### config.mk
export PLATFORM = ihp-sg13g2
export DESIGN_NAME = ctrl_pipe_unit
export DESIGN_NICKNAME = d
export VERILOG_FILES = /design/src/rtl/ctrl_pipe_pkg.sv /design/src/rtl/ctrl_pipe_unit_decode.sv /design/src/rtl/ctrl_pipe_unit.sv
export SDC_FILE = /design/constraint.sdc
export NUM_CORES = 1
export LEC_CHECK = 0
export ABC_AREA = 1
export BUFFER_PORTS_ARGS = -buffer_cell sg13g2_buf_4
export CAP_MARGIN = 20
export CORE_MARGIN = 30
export CORE_UTILIZATION = 40
export CTS_BUF_LIST = sg13g2_buf_8
export DETAILED_ROUTE_END_ITERATION = 7
export PLACE_DENSITY = 0.66
export SLEW_MARGIN = 40
export SYNTH_ARGS = -nofsm -noshare
export SYNTH_HDL_FRONTEND = slang
export SYNTH_HIERARCHICAL = 1
export SYNTH_SLANG_ARGS = --single-unit
### constraint.sdc
create_clock -name clk -period 1.5 [get_ports clk]
set_input_delay 0.3 -clock clk [delete_from_list [all_inputs] [get_ports clk]]
set_output_delay 0.3 -clock clk [all_outputs]
set_load 0.1 [all_outputs]
### src/rtl/ctrl_pipe_pkg.sv
`default_nettype none
// ============================================================================
// Module  : ctrl_pipe_pkg
// Brief   : Opcode, ALUOp and control-bundle bit-index constants for the
//           pipelined control unit.
// Revision: 1.0 - initial release
// ============================================================================
package ctrl_pipe_pkg;

    localparam logic [5:0] OPC_R    = 6'b000000;
    localparam logic [5:0] OPC_LW   = 6'b100011;
    localparam logic [5:0] OPC_SW   = 6'b101011;
    localparam logic [5:0] OPC_BEQ  = 6'b000100;
    localparam logic [5:0] OPC_ADDI = 6'b001000;
    localparam logic [5:0] OPC_SLTI = 6'b001010;
    localparam logic [5:0] OPC_ANDI = 6'b001100;
    localparam logic [5:0] OPC_ORI  = 6'b001101;

    localparam logic [2:0] ALUOP_ADD   = 3'b000;
    localparam logic [2:0] ALUOP_SUB   = 3'b001;
    localparam logic [2:0] ALUOP_RTYPE = 3'b010;
    localparam logic [2:0] ALUOP_SLT   = 3'b100;
    localparam logic [2:0] ALUOP_AND   = 3'b101;
    localparam logic [2:0] ALUOP_OR    = 3'b111;

    localparam int EX_REGDST   = 0;
    localparam int M_BRANCH    = 0;
    localparam int M_MEMREAD   = 1;
    localparam int M_MEMWRITE  = 2;
    localparam int WB_REGWRITE = 0;
    localparam int WB_MEMTOREG = 1;

    typedef logic [2:0] m_bundle_t;
    typedef logic [1:0] wb_bundle_t;

    // ALUSrc sits just above the ALUOp field, so its index follows ALUOP_W.
    function automatic int ex_alusrc_idx(input int aluop_w);
        return aluop_w + 1;
    endfunction

endpackage
`default_nettype wire

### src/rtl/ctrl_pipe_unit_decode.sv
`default_nettype none
// ============================================================================
// Module  : ctrl_decode
// Brief   : Combinational opcode decode into WB/M/EX bundles, illegal flag
//           and rt-usage flag.
// Revision: 1.0 - initial release
// ============================================================================
module ctrl_decode
    import ctrl_pipe_pkg::*;
#(
    parameter int ALUOP_W = 3
) (
    input  logic [5:0]         opc,
    output wb_bundle_t         wb,
    output m_bundle_t          m,
    output logic [ALUOP_W+1:0] ex,
    output logic               illegal,
    output logic               uses_rt
);

    always_comb begin
        wb      = '0;
        m       = '0;
        ex      = '0;
        illegal = 1'b0;
        uses_rt = 1'b0;
        case (opc)
            OPC_R: begin
                ex[EX_REGDST]    = 1'b1;
                ex[ALUOP_W:1]    = ALUOP_W'(ALUOP_RTYPE);
                wb[WB_REGWRITE]  = 1'b1;
                uses_rt          = 1'b1;
            end
            OPC_LW: begin
                ex[ex_alusrc_idx(ALUOP_W)] = 1'b1;
                ex[ALUOP_W:1]    = ALUOP_W'(ALUOP_ADD);
                m[M_MEMREAD]     = 1'b1;
                wb[WB_REGWRITE]  = 1'b1;
                wb[WB_MEMTOREG]  = 1'b1;
            end
            OPC_SW: begin
                ex[ex_alusrc_idx(ALUOP_W)] = 1'b1;
                ex[ALUOP_W:1]    = ALUOP_W'(ALUOP_ADD);
                m[M_MEMWRITE]    = 1'b1;
                uses_rt          = 1'b1;
            end
            OPC_BEQ: begin
                ex[ALUOP_W:1]    = ALUOP_W'(ALUOP_SUB);
                m[M_BRANCH]      = 1'b1;
                uses_rt          = 1'b1;
            end
            OPC_ADDI, OPC_SLTI, OPC_ANDI, OPC_ORI: begin
                ex[ex_alusrc_idx(ALUOP_W)] = 1'b1;
                wb[WB_REGWRITE]  = 1'b1;
                case (opc)
                    OPC_SLTI: ex[ALUOP_W:1] = ALUOP_W'(ALUOP_SLT);
                    OPC_ANDI: ex[ALUOP_W:1] = ALUOP_W'(ALUOP_AND);
                    OPC_ORI:  ex[ALUOP_W:1] = ALUOP_W'(ALUOP_OR);
                    default:  ex[ALUOP_W:1] = ALUOP_W'(ALUOP_ADD);
                endcase
            end
            default: illegal = 1'b1;
        endcase
    end

endmodule
`default_nettype wire

### src/rtl/ctrl_pipe_unit.sv
`default_nettype none
// ============================================================================
// Module  : ctrl_pipe_unit
// Brief   : Pipelined control unit: decode, ID/EX-EX/MEM-MEM/WB control
//           registers, load-use bubble, branch flush, external freeze.
//           Optional perf counters enabled by macro CTRL_PERF_CNT_EN.
// Revision: 1.0 - initial release
// ============================================================================
module ctrl_pipe_unit
    import ctrl_pipe_pkg::*;
#(
    parameter int REG_W   = 5,
    parameter int ALUOP_W = 3
`ifdef CTRL_PERF_CNT_EN
    ,
    parameter int CNT_W   = 16
`endif
) (
    input  logic               clk,
    input  logic               rst_n,
    input  logic [5:0]         opc,
    input  logic               valid_id,
    input  logic [REG_W-1:0]   rs_id,
    input  logic [REG_W-1:0]   rt_id,
    input  logic               branch_taken_mem,
    input  logic               stall_ext,
    output logic [ALUOP_W+1:0] ex_ctrl,
    output logic               ex_illegal,
    output logic [2:0]         m_ctrl,
    output logic [1:0]         wb_ctrl,
    output logic               pc_write,
    output logic               ifid_write,
    output logic               ifid_flush
`ifdef CTRL_PERF_CNT_EN
    ,
    output logic [CNT_W-1:0]   stall_cnt,
    output logic [CNT_W-1:0]   flush_cnt
`endif
);

    wb_bundle_t         dec_wb;
    m_bundle_t          dec_m;
    logic [ALUOP_W+1:0] dec_ex;
    logic               dec_illegal;
    logic               dec_uses_rt;

    ctrl_decode #(.ALUOP_W(ALUOP_W)) u_decode (
        .opc     (opc),
        .wb      (dec_wb),
        .m       (dec_m),
        .ex      (dec_ex),
        .illegal (dec_illegal),
        .uses_rt (dec_uses_rt)
    );

    wb_bundle_t         idex_wb_q, idex_wb_d, exmem_wb_q, exmem_wb_d, memwb_wb_q, memwb_wb_d;
    m_bundle_t          idex_m_q, idex_m_d, exmem_m_q, exmem_m_d;
    logic [ALUOP_W+1:0] idex_ex_q, idex_ex_d;
    logic [REG_W-1:0]   idex_rt_q, idex_rt_d;
    logic               idex_ill_q, idex_ill_d;
    logic               hz;
    logic               pc_write_c, ifid_write_c, ifid_flush_c;

    assign hz = idex_m_q[M_MEMREAD] && (idex_rt_q != '0) &&
                ((idex_rt_q == rs_id) || ((idex_rt_q == rt_id) && dec_uses_rt));

    always_comb begin
        idex_wb_d    = idex_wb_q;
        idex_m_d     = idex_m_q;
        idex_ex_d    = idex_ex_q;
        idex_rt_d    = idex_rt_q;
        idex_ill_d   = idex_ill_q;
        exmem_wb_d   = exmem_wb_q;
        exmem_m_d    = exmem_m_q;
        memwb_wb_d   = memwb_wb_q;
        pc_write_c   = 1'b0;
        ifid_write_c = 1'b0;
        ifid_flush_c = 1'b0;
        if (stall_ext) begin
            // Frozen: MEM keeps asserting branch_taken_mem, so a pending flush replays later.
        end else if (branch_taken_mem) begin
            idex_wb_d    = '0;
            idex_m_d     = '0;
            idex_ex_d    = '0;
            idex_rt_d    = '0;
            idex_ill_d   = 1'b0;
            exmem_wb_d   = '0;
            exmem_m_d    = '0;
            memwb_wb_d   = exmem_wb_q;
            ifid_flush_c = 1'b1;
            pc_write_c   = 1'b1;
            ifid_write_c = 1'b1;
        end else begin
            exmem_wb_d   = idex_wb_q;
            exmem_m_d    = idex_m_q;
            memwb_wb_d   = exmem_wb_q;
            idex_wb_d    = '0;
            idex_m_d     = '0;
            idex_ex_d    = '0;
            idex_rt_d    = '0;
            idex_ill_d   = 1'b0;
            if (!hz) begin
                pc_write_c   = 1'b1;
                ifid_write_c = 1'b1;
                if (valid_id) begin
                    idex_wb_d  = dec_wb;
                    idex_m_d   = dec_m;
                    idex_ex_d  = dec_ex;
                    idex_rt_d  = rt_id;
                    idex_ill_d = dec_illegal;
                end
            end
        end
    end

    always_ff @(posedge clk or negedge rst_n) begin
        if (!rst_n) begin
            idex_wb_q  <= '0;
            idex_m_q   <= '0;
            idex_ex_q  <= '0;
            idex_rt_q  <= '0;
            idex_ill_q <= 1'b0;
            exmem_wb_q <= '0;
            exmem_m_q  <= '0;
            memwb_wb_q <= '0;
        end else begin
            idex_wb_q  <= idex_wb_d;
            idex_m_q   <= idex_m_d;
            idex_ex_q  <= idex_ex_d;
            idex_rt_q  <= idex_rt_d;
            idex_ill_q <= idex_ill_d;
            exmem_wb_q <= exmem_wb_d;
            exmem_m_q  <= exmem_m_d;
            memwb_wb_q <= memwb_wb_d;
        end
    end

    assign ex_ctrl    = idex_ex_q;
    assign ex_illegal = idex_ill_q;
    assign m_ctrl     = exmem_m_q;
    assign wb_ctrl    = memwb_wb_q;
    assign pc_write   = rst_n & pc_write_c;
    assign ifid_write = rst_n & ifid_write_c;
    assign ifid_flush = rst_n & ifid_flush_c;

`ifdef CTRL_PERF_CNT_EN
    logic [CNT_W-1:0] stall_cnt_q, stall_cnt_d, flush_cnt_q, flush_cnt_d;

    always_comb begin
        stall_cnt_d = stall_cnt_q;
        flush_cnt_d = flush_cnt_q;
        if (hz && !stall_ext && !branch_taken_mem && (stall_cnt_q != '1))
            stall_cnt_d = stall_cnt_q + CNT_W'(1);
        if (ifid_flush_c && (flush_cnt_q != '1))
            flush_cnt_d = flush_cnt_q + CNT_W'(1);
    end

    always_ff @(posedge clk or negedge rst_n) begin
        if (!rst_n) begin
            stall_cnt_q <= '0;
            flush_cnt_q <= '0;
        end else begin
            stall_cnt_q <= stall_cnt_d;
            flush_cnt_q <= flush_cnt_d;
        end
    end

    assign stall_cnt = stall_cnt_q;
    assign flush_cnt = flush_cnt_q;
`endif

endmodule
`default_nettype wire

# Yosys cells after proc, flatten, opt, wreduce, memory -nomap -nowiden
# Cells that the tools add are included.
[classes] bitwise=2 eq_ne=9 n_reduce_logical=11 mux=32
[ops] cell="2-to-1 mux 5 bit" count=6
[ops] cell="equality test 6 x 4 -> 1 bit, second input constant" count=4
[ops] cell="case mux 3 bit (3 select lines)" count=2
[ops] cell="2-to-1 mux 1 bit" count=16
[ops] cell="equality test 6 bit, second input constant" count=2
[ops] cell="2-to-1 mux 3 bit" count=4
[ops] cell="OR reduction 6 bit" count=2
[ops] cell="equality test 5 bit" count=2
[ops] cell="2-to-1 mux 2 bit" count=4
[ops] cell="OR reduction 8 bit" count=1
[ops] cell="equality test 6 x 3 -> 1 bit, second input constant" count=1
[ops] cell="logical NOT 6 bit" count=1
[ops] cell="nonzero test 5 bit" count=1
[ops] cell="OR reduction 4 bit" count=1
[ops] cell="logical AND 1 bit" count=3
[ops] cell="OR reduction 3 bit" count=1
[ops] cell="AND 1 bit" count=2
[ops] cell="logical OR 1 bit" count=1
[word_totals] word_cells=62 output_inout_bits=14 reg_bits=23 input_bits=21

# Logic depth before layout (Yosys ltp)
# Gate-level depths: netlist of run 1.
[logic_depth] ltp_word=10 depth_mapped=14 ltp_nobuf=12

# Hierarchy
# The synthesis of run 1 kept the hierarchy.
[by_module_without_submodules] mod="ctrl_pipe_unit" instances=1 area_per_inst_um2=2177.3 cells_each=153
[by_module_without_submodules] mod="ctrl_decode" instances=1 area_per_inst_um2=281.2 cells_each=37

# Least setup slack after synthesis of run 1
# Ideal clock, no wire load.
[synth_timing] path_kind="input to output" startpoint="in opc[5]" endpoint="out pc_write" arrival_time_ns=1.925 stages=12 required_ns=1.200 setup_slack_ns=-0.725 path_buffers=2 cell_sequence="nor2_2 -> nand4_1 -> nand2_1 -> nand2_1 -> nor2_1 -> nand3_1 -> nand2_1 -> nand2_2 -> buf_8 -> nand2_1 -> nand2_1 -> buf_1"
[synth_between] elab_chain_cells=10 word_cells_on_any_way=12
[synth_rtl] item="start, declared" line_no="ctrl_pipe_unit.sv:21" text="input logic [5:0] opc,"
[synth_rtl] item="equality test 6 x 3 -> 1 bit (tied with other cells)" line_no="ctrl_pipe_unit_decode.sv:27" text="case (opc)"
[synth_rtl] item="OR reduction 3 bit (no source line) (*)"
[synth_rtl] item="2-to-1 mux 1 bit (*)" line_no="ctrl_pipe_unit_decode.sv:27"
[synth_rtl] item="named net dec_uses_rt" line_no="ctrl_pipe_unit.sv:45" text="logic dec_uses_rt;"
[synth_rtl] item="logical AND 1 bit (*)" line_no="ctrl_pipe_unit.sv:65" text="((idex_rt_q == rs_id) || ((idex_rt_q == rt_id) && dec_uses_rt));"
[synth_rtl] item="logical OR 1 bit (*)" line_no="ctrl_pipe_unit.sv:65"
[synth_rtl] item="logical AND 1 bit (*)" line_no="ctrl_pipe_unit.sv:64" text="assign hz = idex_m_q[M_MEMREAD] && (idex_rt_q != '0) &&"
[synth_rtl] item="2-to-1 mux 1 bit (*) (3 in a row)"
[synth_rtl] item="AND 1 bit (*)"
[synth_rtl] item="end, declared" line_no="ctrl_pipe_unit.sv:31" text="output logic pc_write,"
# Mark *: on every way through the listed nets, which the timed path passes. The rest lies on a longest branch.

# Worst setup path after layout of run 1
[layout_timing] startpoint="in opc[4]" endpoint="out ifid_write"
[layout_between] elab_chain_cells=10 word_cells_on_any_way=12
[layout_rtl] item="equality test 6 x 3 -> 1 bit (tied with other cells)" line_no="ctrl_pipe_unit_decode.sv:27"
[layout_rtl] item="OR reduction 3 bit (no source line) (*)"
[layout_rtl] item="2-to-1 mux 1 bit (*)" line_no="ctrl_pipe_unit_decode.sv:27"
[layout_rtl] item="named net dec_uses_rt" line_no="ctrl_pipe_unit.sv:45"
[layout_rtl] item="logical AND 1 bit (*)" line_no="ctrl_pipe_unit.sv:65"
[layout_rtl] item="logical OR 1 bit (*)" line_no="ctrl_pipe_unit.sv:65"
[layout_rtl] item="logical AND 1 bit (*)" line_no="ctrl_pipe_unit.sv:64"
[layout_rtl] item="2-to-1 mux 1 bit (*)" line_no="ctrl_pipe_unit.sv:102" text="if (!hz) begin"
[layout_rtl] item="2-to-1 mux 1 bit (*)" line_no="ctrl_pipe_unit.sv:81" text="end else if (branch_taken_mem) begin"
[layout_rtl] item="2-to-1 mux 1 bit (*)" line_no="ctrl_pipe_unit.sv:79" text="if (stall_ext) begin"
[layout_rtl] item="AND 1 bit (*)" line_no="ctrl_pipe_unit.sv:143" text="assign ifid_write = rst_n & ifid_write_c;"
[layout_rtl] item="end, declared" line_no="ctrl_pipe_unit.sv:32" text="output logic ifid_write,"
# Marks and branches as above.

==> results by group, run 1 <==
Global routing
  • Vias in the first global route: 1,247
  • Total grt overflow: 0
  • Initial antenna violation count: 0
  • Largest net degree at the start of global routing: 9
  • Total GRT Usage: 3.45%
  • First-pass GRT wire length: 7510 microns

Yosys
  • Area share of the largest cell type after synthesis: 45.8%
  • Dominant cell type by area after synthesis: dfrbpq_1
  • Simple-Gate Fraction of Synth Area: 39.4%
  • Syn avg cell area: 12.9 sq um
  • Syn_nets: 211
  • Largest family of logic cells by synthesized area: simple AND/OR/NAND/NOR gates
  • Mapped cell area: 2460 sq um
  • Most area-consuming cells after synthesis: dfrbpq_1 46%, nand2_1 23%, nor2b_1 7.0%
  • Synth Instances: 190
  • Post-synthesis mux area share: 0%
  • YS warnings: 4
  • Yosys reg bits: 23
  • Post-synthesis cell type count: 16
  • Compound-gate portion of the synthesized area: 3.69%
  • Sequential share of the synthesized area: 45.8%
  • XOR/XNOR share of the synthesized area: 4.13%

Worst setup path
  • CP required: 1.20 ns
  • Buf+Inv Stages, Crit Path: 2
  • CP max stage cell: nand4_1
  • Slowest stage delay, CP: 0.19 ns
  • Worst r2r path cells: 10
  • Crit path arrival time: 1.22 ns
  • Crit. End Element: primary output
  • Critical path depth: 12
  • CP top delay family: simple AND/OR/NAND/NOR gates
  • Cell Chain, Critical Path: buf_16 > nor2_2 > nand4_1 > nand2_2 > nand2_2 > nor2_2 > nand3_1 > nand2_1 > nand2_2 > nand2_2 > nand2_2 > buf_8
  • Setup Crit Path Kind: input pin to primary output
  • Crit-path max FO: 2
  • Startpoint types: input pin
  • Most used cell, CP: nand2_2

Clocking
  • TritonCTS clock tree: done
  • Clock slew at reported path FFs: 0.03 ns
  • Clock buffer depth: 2
  • Post-CTS Hold Buffers: 0
  • Skew-Pair Late Insertion Delay: 0.14 ns
  • H-tree depth: 2
  • Root buffer cell: buf_8
  • Total clock sinks: 23
  • CTS Buf Count: 5

STA
  • Setup violators final: 2
  • RSZ-0062 raised after global routing: true
  • Least-Margin Pin Slew: 0.220 ns
  • Fin. Hold Viols: 0
  • Max-slew violations: 0
  • Max-fanout violation count: 0
  • Slew HR: 91.2%
  • Final min period: 1.52 ns
  • Final WS setup: -0.0174 ns
  • Final hold slack: 0.286 ns
  • Fmax: 659 MHz
  • Final period util: 101%
  • Final clock skew: 0.00423 ns

Cells and area
  • Layout overhead on the synthesized area: 32.3%
  • Commonest non-fill, non-tap cell in the layout: nand2_1
  • Ratio of cells with drive above 1 in the final layout: 22.0%
  • Nets: 267
  • Fillers: 360
  • Commonest cells after routing, fill and taps aside: 73 x nand2_1, 31 x buf_4, 23 x dfrbpq_1, 21 x buf_1
  • Antenna Cells: 0

Placed design
  • IO Port Bufs: 34
  • Place WS: -0.0186 ns
  • Gpl congestion: 0.497
  • Detailed placement HPWL: 3960 microns

Floorplan
  • Core Area: 5880 sq um
  • # rows: 20
  • Top Ports: 35
  • Vert. Die Dim: 138 microns
  • Die X: 138 microns
  • # Taps: 0
  • Die area: 19,200 sq um
  • Initial Utilization: 41.8%

Run
  • Max_cap viols: 0

Outcome
  • Status: finished, violations left
  • Failing checks: negative setup slack

Power
  • Power Density: 437 nW/um^2
  • Total power after layout: 1.42 mW
  • P_leak: 181 nW
  • Max IR drop VDD: 0.00283 V

Detailed routing
  • Vias: 1,236
  • WL/cell: 19.6 microns
  • DRT Wirelength: 4790 microns
  • Drt first pass iters: 4
  • Average vias per placed instance: 5.04
  • Drc violations: 0
  • Post-route ant nets: 0
  • Initial drt markers: 24

Hold path
  • Hold path depth: 2
  • Worst min path class: flip-flop to flip-flop
[flip-flops by register name, indices dropped and copies added (netlist names)]
| signal | count |
|---|---|
| idex_m_q | 3 |
| idex_wb_q | 2 |
| exmem_wb_q | 2 |
| idex_rt_q | 5 |
| ex_ctrl | 5 |
| m_ctrl | 3 |
| wb_ctrl | 2 |
| ex_illegal | 1 |
[cells by family (layout without fill, tap and decap cells)]
logic type	count (synthesis)	in the layout
simple gates	124	124
buf+inv	26	81
compound gates	10	10
xor+xnor	7	7
flops	23	23
[Yosys cell counts]
| cell type | count |
|---|---|
| nor2b_1 | 19 |
| inv_1 | 19 |
| nor4_1 | 1 |
| nor2_2 | 2 |
| nand4_1 | 2 |
| dfrbpq_1 | 23 |
| buf_1 | 5 |
| nand2_1 | 79 |
| xnor2_1 | 3 |
| inv_2 | 1 |
| xor2_1 | 4 |
| nand2_2 | 2 |
| nor2_1 | 14 |
| nand3_1 | 5 |
| buf_8 | 1 |
| o21ai_1 | 10 |
[metrics by stage]
step | TNS [ns] | std cells | area [sq um] | utilization (%)
floorplan | -0.494 | 190 | 2480 | -
global placement | 0 | 236 | 3030 | 51.5
detailed placement | -0.0365 | 236 | 3030 | 51.5
CTS | -0.0250 | 242 | 3150 | 53.6
global route | -0.191 | 245 | 3250 | 55.3
finish | -0.0343 | 245 | 3250 | 55.3
[worst reg2reg max path, stage delays in order, from the launching register on]
cell and delay (ns):
dfrbpq_1 0.22, xnor2_1 0.11, nand2_1 0.06, nor2b_1 0.06, nand2_1 0.07, nand2_1 0.06
nand2_2 0.06, buf_1 0.09, buf_1 0.14, nand2_1 0.06, nand2_1 0.05
[report_power, final]
part / switching, mW / total [mW] / internal [mW]
clock network: 0.155 / 0.403 / 0.248
registers: 0.00715 / 0.853 / 0.846
logic: 0.0903 / 0.165 / 0.0744
total: 0.252 / 1.42 / 1.17
[final timing paths]
path                               from       endpoint  slack, ns
max                              opc[4]     ifid_write      -0.02
min                         idex_m_q[0]      m_ctrl[0]       0.29
max reg2reg                idex_rt_q[3]     ex_ctrl[4]       0.40
min reg2reg                 idex_m_q[0]      m_ctrl[0]       0.29
max in group asynchronous         rst_n  exmem_wb_q[0]       0.65
min in group asynchronous         rst_n   idex_rt_q[1]       0.36
[per-layer routing]
metal   vias up  track usage, %  wire length, microns
Metal5        -               0                     0
Metal3       13            5.20                  1940
Metal1      705               -                     -
Metal4        0               0                    68
Metal2      518            9.01                  2790
[cell type report]
type | instances | area, sq um | area share, %
Clock buffer | 5 | 118 | 3.63
Clock inverter | 1 | 5.44 | 0.167
Multi-Input combinational cell | 141 | 1190 | 36.7
Sequential cell | 23 | 1130 | 34.7
Inverter | 20 | 112 | 3.46
Timing Repair Buffer | 55 | 695 | 21.4
[repair_timing]
action / CTS / global route
setup buffers: 0 / 3
gates resized for setup: 0 / 12
setup endpoints to repair: 2 / 2
pin swaps: 1 / 2
Power figures use the tool's default switching activity.
==> inputs of run 2 (changes only) <==
CORE_MARGIN = 20   (was 30)
CTS_CLUSTER_SIZE = 7   (was not set)
==> run 2 against run 1 <==
  * The run now ends clean
  * First-iteration DRC count increased by 83%
  * Clock power decreased by 1%
  * Worst hold slack got worse by 0.0017 ns
  * Largest power group unchanged
==> results by group, run 2 (synthesized netlist as in run 1, its figures left out) <==
Outcome
  • Status: finished, final reports clean

Floorplan
  • Vert. Die Dim: 118 microns (-14%)
  • # Taps: 0 (unchanged)
  • Initial Utilization: 41.6% (-0.26 points)
  • Top Ports: 35 (unchanged)
  • Die area: 14,000 sq um (-27%)
  • # rows: 20 (unchanged)
  • Core Area: 5910 sq um (+0.62%)
  • Die X: 118 microns (-14%)

Clocking
  • Total clock sinks: 23 (unchanged)
  • Post-CTS Hold Buffers: 0 (unchanged)
  • Skew-Pair Late Insertion Delay: 0.14 ns (about the same)
  • Clock slew at reported path FFs: 0.03 ns (about the same)
  • CTS Buf Count: 5 (unchanged)
  • H-tree depth: 2 (unchanged)
  • Root buffer cell: buf_8
  • Clock buffer depth: 2 (unchanged)
  • TritonCTS clock tree: done

Detailed routing
  • Drt first pass iters: 4 (unchanged)
  • Metal4 Routed Length: 22 microns (-68%)
  • Metal2 Wirelength: 2570 microns (-7.8%)
  • Initial drt markers: 44 (+83%)
  • Drc violations: 0 (unchanged)
  • Post-route ant nets: 0 (unchanged)
  • WL/cell: 18.0 microns (-7.9%)
  • Average vias per placed instance: 4.90 (-2.8%)
  • DRT Wirelength: 4380 microns (-8.6%)
  • Metal3 Wirelength: 1790 microns (-7.8%)
  • Vias: 1,191 (-3.6%)

Power
  • Combinational power share: 11.5% (about the same)
  • Switching Fraction: 17.4% (-0.32 points)
  • Seq pwr share: 60.3% (+0.2 points)
  • P_leak: 181 nW (about the same)
  • Psw: 247 uW (-2.2%)
  • Power Density: 437 nW/um^2 (about the same)
  • Max IR drop VDD: 0.00240 V (-15%)
  • Internal Power: 1.17 mW (about the same)
  • Clk pwr share: 28.1% (-0.2 points)

Global routing
  • Total GRT Usage: 4.66% (+1.2 points)
  • First-pass GRT wire length: 7280 microns (-3.1%)
  • Largest net degree at the start of global routing: 9 (unchanged)
  • Total grt overflow: 0 (unchanged)
  • Initial antenna violation count: 0 (unchanged)
  • Vias in the first global route: 1,265 (+1.4%)

Placed design
  • IO Port Bufs: 34 (unchanged)
  • Detailed placement HPWL: 3630 microns (-8.2%)
  • Place WS: 0.0162 ns (+0.0348 ns)
  • Gpl congestion: 0.494 (-0.66%)
  • Placed cell count: 236 (unchanged)

Worst setup path
  • Crit path arrival time: 1.13 ns (-0.09 ns)
  • Crit. End Element: primary output
  • CP required: 1.20 ns (about the same)
  • Setup Crit Path Kind: input pin to primary output
  • Crit-path max FO: 2 (unchanged)
  • Startpoint types: input pin
  • Worst r2r path cells: 10 (unchanged)
  • R2r startpoint: idex_rt_q[3]
  • Worst flop-to-flop path endpoint: ex_ctrl[4]
  • Reg-to-reg slack, setup: 0.38 ns (-0.02 ns)

Cells and area
  • Commonest non-fill, non-tap cell in the layout: nand2_1
  • Commonest cells after routing, fill and taps aside: 73 x nand2_1, 31 x buf_4, 23 x dfrbpq_1, 19 x nor2b_1, 19 x buf_1
  • Non-Filler Instances: 243 (-0.82%)
  • Ratio of cells with drive above 1 in the final layout: 23.0% (+1.0 points)
  • Antenna Cells: 0 (unchanged)
  • Nets: 265 (-0.75%)
  • Layout overhead on the synthesized area: 31.8%

STA
  • Max-fanout violation count: 0 (unchanged)
  • Final WS setup: 0.0697 ns (+0.0871 ns)
  • Least-Margin Pin Slew: 0.214 ns (-0.00578 ns)
  • Max-slew violations: 0 (unchanged)
  • Final min period: 1.43 ns (-0.0871 ns)
  • Slew HR: 91.5% (+0.23 points)
  • Final clock skew: 0.00277 ns (-0.00146 ns)
  • Final period util: 95.4% (-5.8 points)
  • Fin Setup TNS: 0 ns (+0.0343 ns)
  • Fmax: 699 MHz (+6.1%)
  • Setup violators final: 0 (-2)
  • RSZ-0062 raised after global routing: true
  • Fin. Hold Viols: 0 (unchanged)

Run
  • Max_cap viols: 0 (unchanged)

Hold path
  • Hold Startpoint: idex_m_q[0]
  • Hold path depth: 2 (unchanged)
  • WHS Endpoint: m_ctrl[0]
  • Worst min path class: flip-flop to flip-flop
## run 2: cell count changes in the layout (fill, tap and decap cells not counted), sizes merged
cell / previous run / this run
buf: 60 / 58
## run 2: metrics by stage
stage	hold slack (ns)	util, %	cell area, sq um	power [mW]
2_1_floorplan	0.266	-	2480	0.950
5_1_grt	0.297	54.8	3240	1.46
3_3_place_gp	0.274	51.2	3030	1.01
4_1_cts	0.286	53.3	3150	1.42
6_report	0.284	54.8	3240	1.41
3_5_place_dp	0.277	51.2	3030	1.02
## run 2: layout make-up
class / instances / area [sq um]
repair buffers: 53 / 680
clock buffers: 5 / 118
flip-flops and latches: 23 / 1130
clock inverters: 1 / 5.44
multi-input cells: 141 / 1190
inverters: 20 / 116
fillers: 374 / 2670
## run 2: layer usage
layer / GRT usage [%] / vias to the layer above / share of wire (%)
Metal1: - / 698 / -
Metal2: 12.6 / 487 / 59
Metal3: 6.78 / 6 / 41
Metal4: 0 / 0 / 0.50
Metal5: 0 / - / 0
## run 2: how the worst max path moves through the flow
stage,endpoint,start,depth (start not counted)
6_report,ifid_write,opc[5],12
5_1_grt,ifid_write,opc[5],12
4_1_cts,ifid_write,opc[4],14
3_5_place_dp,ifid_write,opc[4],14
3_3_place_gp,pc_write,opc[4],12
2_1_floorplan,pc_write,opc[4],12
## run 2: power groups by stage
stage | Sequential [mW] | Clock (mW) | Combinational [mW]
global route | 0.855 | 0.428 | 0.177
CTS | 0.854 | 0.407 | 0.154
floorplan | 0.874 | 0 | 0.0754
finish | 0.854 | 0.398 | 0.163
detailed placement | 0.861 | 0 | 0.154
global placement | 0.861 | 0 | 0.153
## run 2: what timing repair did
action,CTS,global route
setup buffers,0,1
gates resized for setup,0,14
endpoints found under the setup margin,0,2
## run 2: worst max-delay path, cell delays in order
cell and delay (ns):
buf_16 0.06, nor2_2 0.06, nand4_1 0.14, nand2_2 0.06
nand2_2 0.05, nor2_2 0.04, nand3_1 0.07, nand2_1 0.05
nand2_2 0.06, nand2_2 0.04, nand2_2 0.07, buf_8 0.12
==> inputs of run 3 (changes only) <==
RECOVER_POWER = 50   (was not set)
==> run 3 against run 2 <==
  * Global-route usage unchanged
  * Non-clock buffer count did not move
  * Core utilization fell by 1.3 points
  * Worst hold slack is essentially flat
  * Sequential power about the same
  * Flip-flop and latch count is the same
==> results by group, run 3 (synthesized netlist as in run 1, its figures left out) <==
Placed design
  • Post-DP Area: 3030 sq um (unchanged)
  • Detailed placement HPWL: 3630 microns (unchanged)
  • IO Port Bufs: 34 (unchanged)
  • Gpl congestion: 0.494 (unchanged)

Worst setup path
  • CP required: 1.20 ns (about the same)
  • Crit path arrival time: 1.13 ns (about the same)
  • CP Capture Point: ifid_write
  • Crit. End Element: primary output
  • R2r startpoint: idex_rt_q[3]
  • Critical path depth: 12 (unchanged)
  • Crit-path max FO: 2 (unchanged)
  • CP max stage cell: nand4_1
  • Buf+Inv Stages, Crit Path: 2 (unchanged)
  • Setup crit start: opc[5]
  • Cell Chain, Critical Path: buf_16 > nor2_2 > nand4_1 > nand2_2 > nand2_2 > nor2_2 > nand3_1 > nand2_1 > nand2_2 > nand2_2 > nand2_2 > buf_8
  • CP top delay family: simple AND/OR/NAND/NOR gates
  • Reg-to-reg slack, setup: 0.38 ns (about the same)
  • Setup Crit Path Kind: input pin to primary output
  • Slowest stage delay, CP: 0.14 ns (about the same)
  • Worst flop-to-flop path endpoint: ex_ctrl[4]
  • Worst r2r path cells: 10 (unchanged)
  • Startpoint types: input pin
  • Most used cell, CP: nand2_2

Clocking
  • Clock slew at reported path FFs: 0.03 ns (about the same)
  • CTS Buf Count: 5 (unchanged)
  • TritonCTS clock tree: done
  • Post-CTS Hold Buffers: 0 (unchanged)
  • Skew-Pair Late Insertion Delay: 0.14 ns (about the same)
  • Total clock sinks: 23 (unchanged)
  • H-tree depth: 2 (unchanged)
  • Root buffer cell: buf_8
  • Clock buffer depth: 2 (unchanged)

Detailed routing
  • Drt first pass iters: 4 (unchanged)
  • Metal4 Routed Length: 22 microns (unchanged)
  • Initial drt markers: 40 (-9.1%)
  • Drc violations: 0 (unchanged)
  • Vias: 1,194 (+0.25%)
  • DRT Wirelength: 4390 microns (+0.14%)
  • Max Used Layer: Metal4
  • Metal2 Wirelength: 2580 microns (+0.23%)
  • Metal3 Wirelength: 1790 microns (about the same)
  • Average vias per placed instance: 4.91 (+0.25%)
  • Post-route ant nets: 0 (unchanged)
  • WL/cell: 18.1 microns (+0.14%)

Run
  • Max_cap viols: 0 (unchanged)

Global routing
  • Vias in the first global route: 1,265 (unchanged)
  • First-pass GRT wire length: 7280 microns (unchanged)
  • Total GRT Usage: 4.66% (unchanged)
  • Total grt overflow: 0 (unchanged)
  • Largest net degree at the start of global routing: 9 (unchanged)
  • Initial antenna violation count: 0 (unchanged)

STA
  • Slew HR: 83.2% (-8.2 points)
  • Fmax: 699 MHz (about the same)
  • Max-fanout violation count: 0 (unchanged)
  • Final period util: 95.4% (about the same)
  • Max-slew violations: 0 (unchanged)
  • Setup violators final: 0 (unchanged)
  • Least-Margin Pin Slew: 0.420 ns (+0.206 ns)
  • Final clock skew: 0.00277 ns (+0.00000514 ns)
  • Final min period: 1.43 ns (+0.00126 ns)
  • Final hold slack: 0.284 ns (-0.0000260 ns)
  • RSZ-0062 raised after global routing: true
  • Fin. Hold Viols: 0 (unchanged)

Cells and area
  • Fin area: 3160 sq um (-2.5%)
  • Layout overhead on the synthesized area: 28.6%
  • Antenna Cells: 0 (unchanged)
  • Commonest non-fill, non-tap cell in the layout: nand2_1
  • Commonest cells after routing, fill and taps aside: 73 x nand2_1, 30 x buf_1, 23 x dfrbpq_1, 20 x buf_4, 19 x nor2b_1
  • Ratio of cells with drive above 1 in the final layout: 18.5% (-4.5 points)
  • Nets: 265 (unchanged)

Power
  • Psw: 247 uW (about the same)
  • Power Density: 447 nW/um^2 (+2.3%)
  • Max IR drop VDD: 0.00212 V (-12%)
  • Combinational power share: 11.3% (-0.2 points)
  • Switching Fraction: 17.5% (+0.028 points)
  • Clk pwr share: 28.2% (about the same)
  • Seq pwr share: 60.5% (+0.2 points)
  • Internal Power: 1.17 mW (-0.25%)
  • P_leak: 182 nW (+0.78%)

Floorplan
  • # Taps: 0 (unchanged)
  • # rows: 20 (unchanged)
  • Initial Utilization: 41.6% (unchanged)
  • Die X: 118 microns (unchanged)
  • Core Area: 5910 sq um (unchanged)
  • Top Ports: 35 (unchanged)
  • Vert. Die Dim: 118 microns (unchanged)
  • Die area: 14,000 sq um (unchanged)

Outcome
  • Status: finished, final reports clean

Hold path
  • Worst min path class: flip-flop to flip-flop
[run 3: changes by cell type in the layout (fill, tap and decap cells not counted)]
cell   previous run  this run
buf_1            19        30
buf_4            31        20
[run 3: final cells by class]
cell class / count / area, sq um
multi-input cells: 141 / 1190
repair buffers: 53 / 601
clock inverters: 1 / 5.44
inverters: 20 / 116
fillers: 385 / 2750
flip-flops and latches: 23 / 1130
clock buffers: 5 / 118
[run 3: repair_timing]
action                                  in CTS  in global routing
setup buffers                                0                  1
endpoints found under the setup margin       0                  2
resized for setup                            0                 14
[run 3: worst min path at each step]
| stage | start | end | cells past startpoint |
|---|---|---|---|
| after floorplan | idex_m_q[0] | idex_m_q[0] | 2 |
| after global placement | idex_wb_q[1] | exmem_wb_q[1] | 2 |
| after detailed placement | idex_wb_q[1] | exmem_wb_q[1] | 2 |
| after CTS | idex_wb_q[1] | exmem_wb_q[1] | 2 |
| after global routing | idex_wb_q[1] | exmem_wb_q[1] | 2 |
| final | idex_m_q[0] | m_ctrl[0] | 2 |
[run 3: per-layer routing]
metal   vias up  GRT usage [%]
Metal3        6           6.78
Metal4        0              0
Metal2      491           12.6
Metal1      697              -
Metal5        -              0
[run 3: power groups by stage]
stage / Sequential, mW / Clock, mW / Combinational (mW)
after floorplan: 0.874 / 0 / 0.0754
after global placement: 0.861 / 0 / 0.153
after detailed placement: 0.861 / 0 / 0.154
after CTS: 0.854 / 0.407 / 0.154
after global routing: 0.855 / 0.428 / 0.174
final: 0.854 / 0.398 / 0.160
[run 3: tightest hold or removal path: stages, from the launching register on]
cell and delay, ns:
dfrbpq_1 0.17, nand2_1 0.04, o21ai_1 0.04
[run 3: through the flow]
stage	setup TNS, ns	power, mW	worst slack [ns]	instances	util (%)
after CTS	0	1.42	0.0123	242	53.3
final	0	1.41	0.0685	243	53.4
after global routing	-0.0394	1.46	-0.0199	243	53.4
after detailed placement	0	1.02	0.0162	236	51.2
after floorplan	-0.494	0.950	-0.346	190	-
after global placement	0	1.01	0.0417	236	51.2
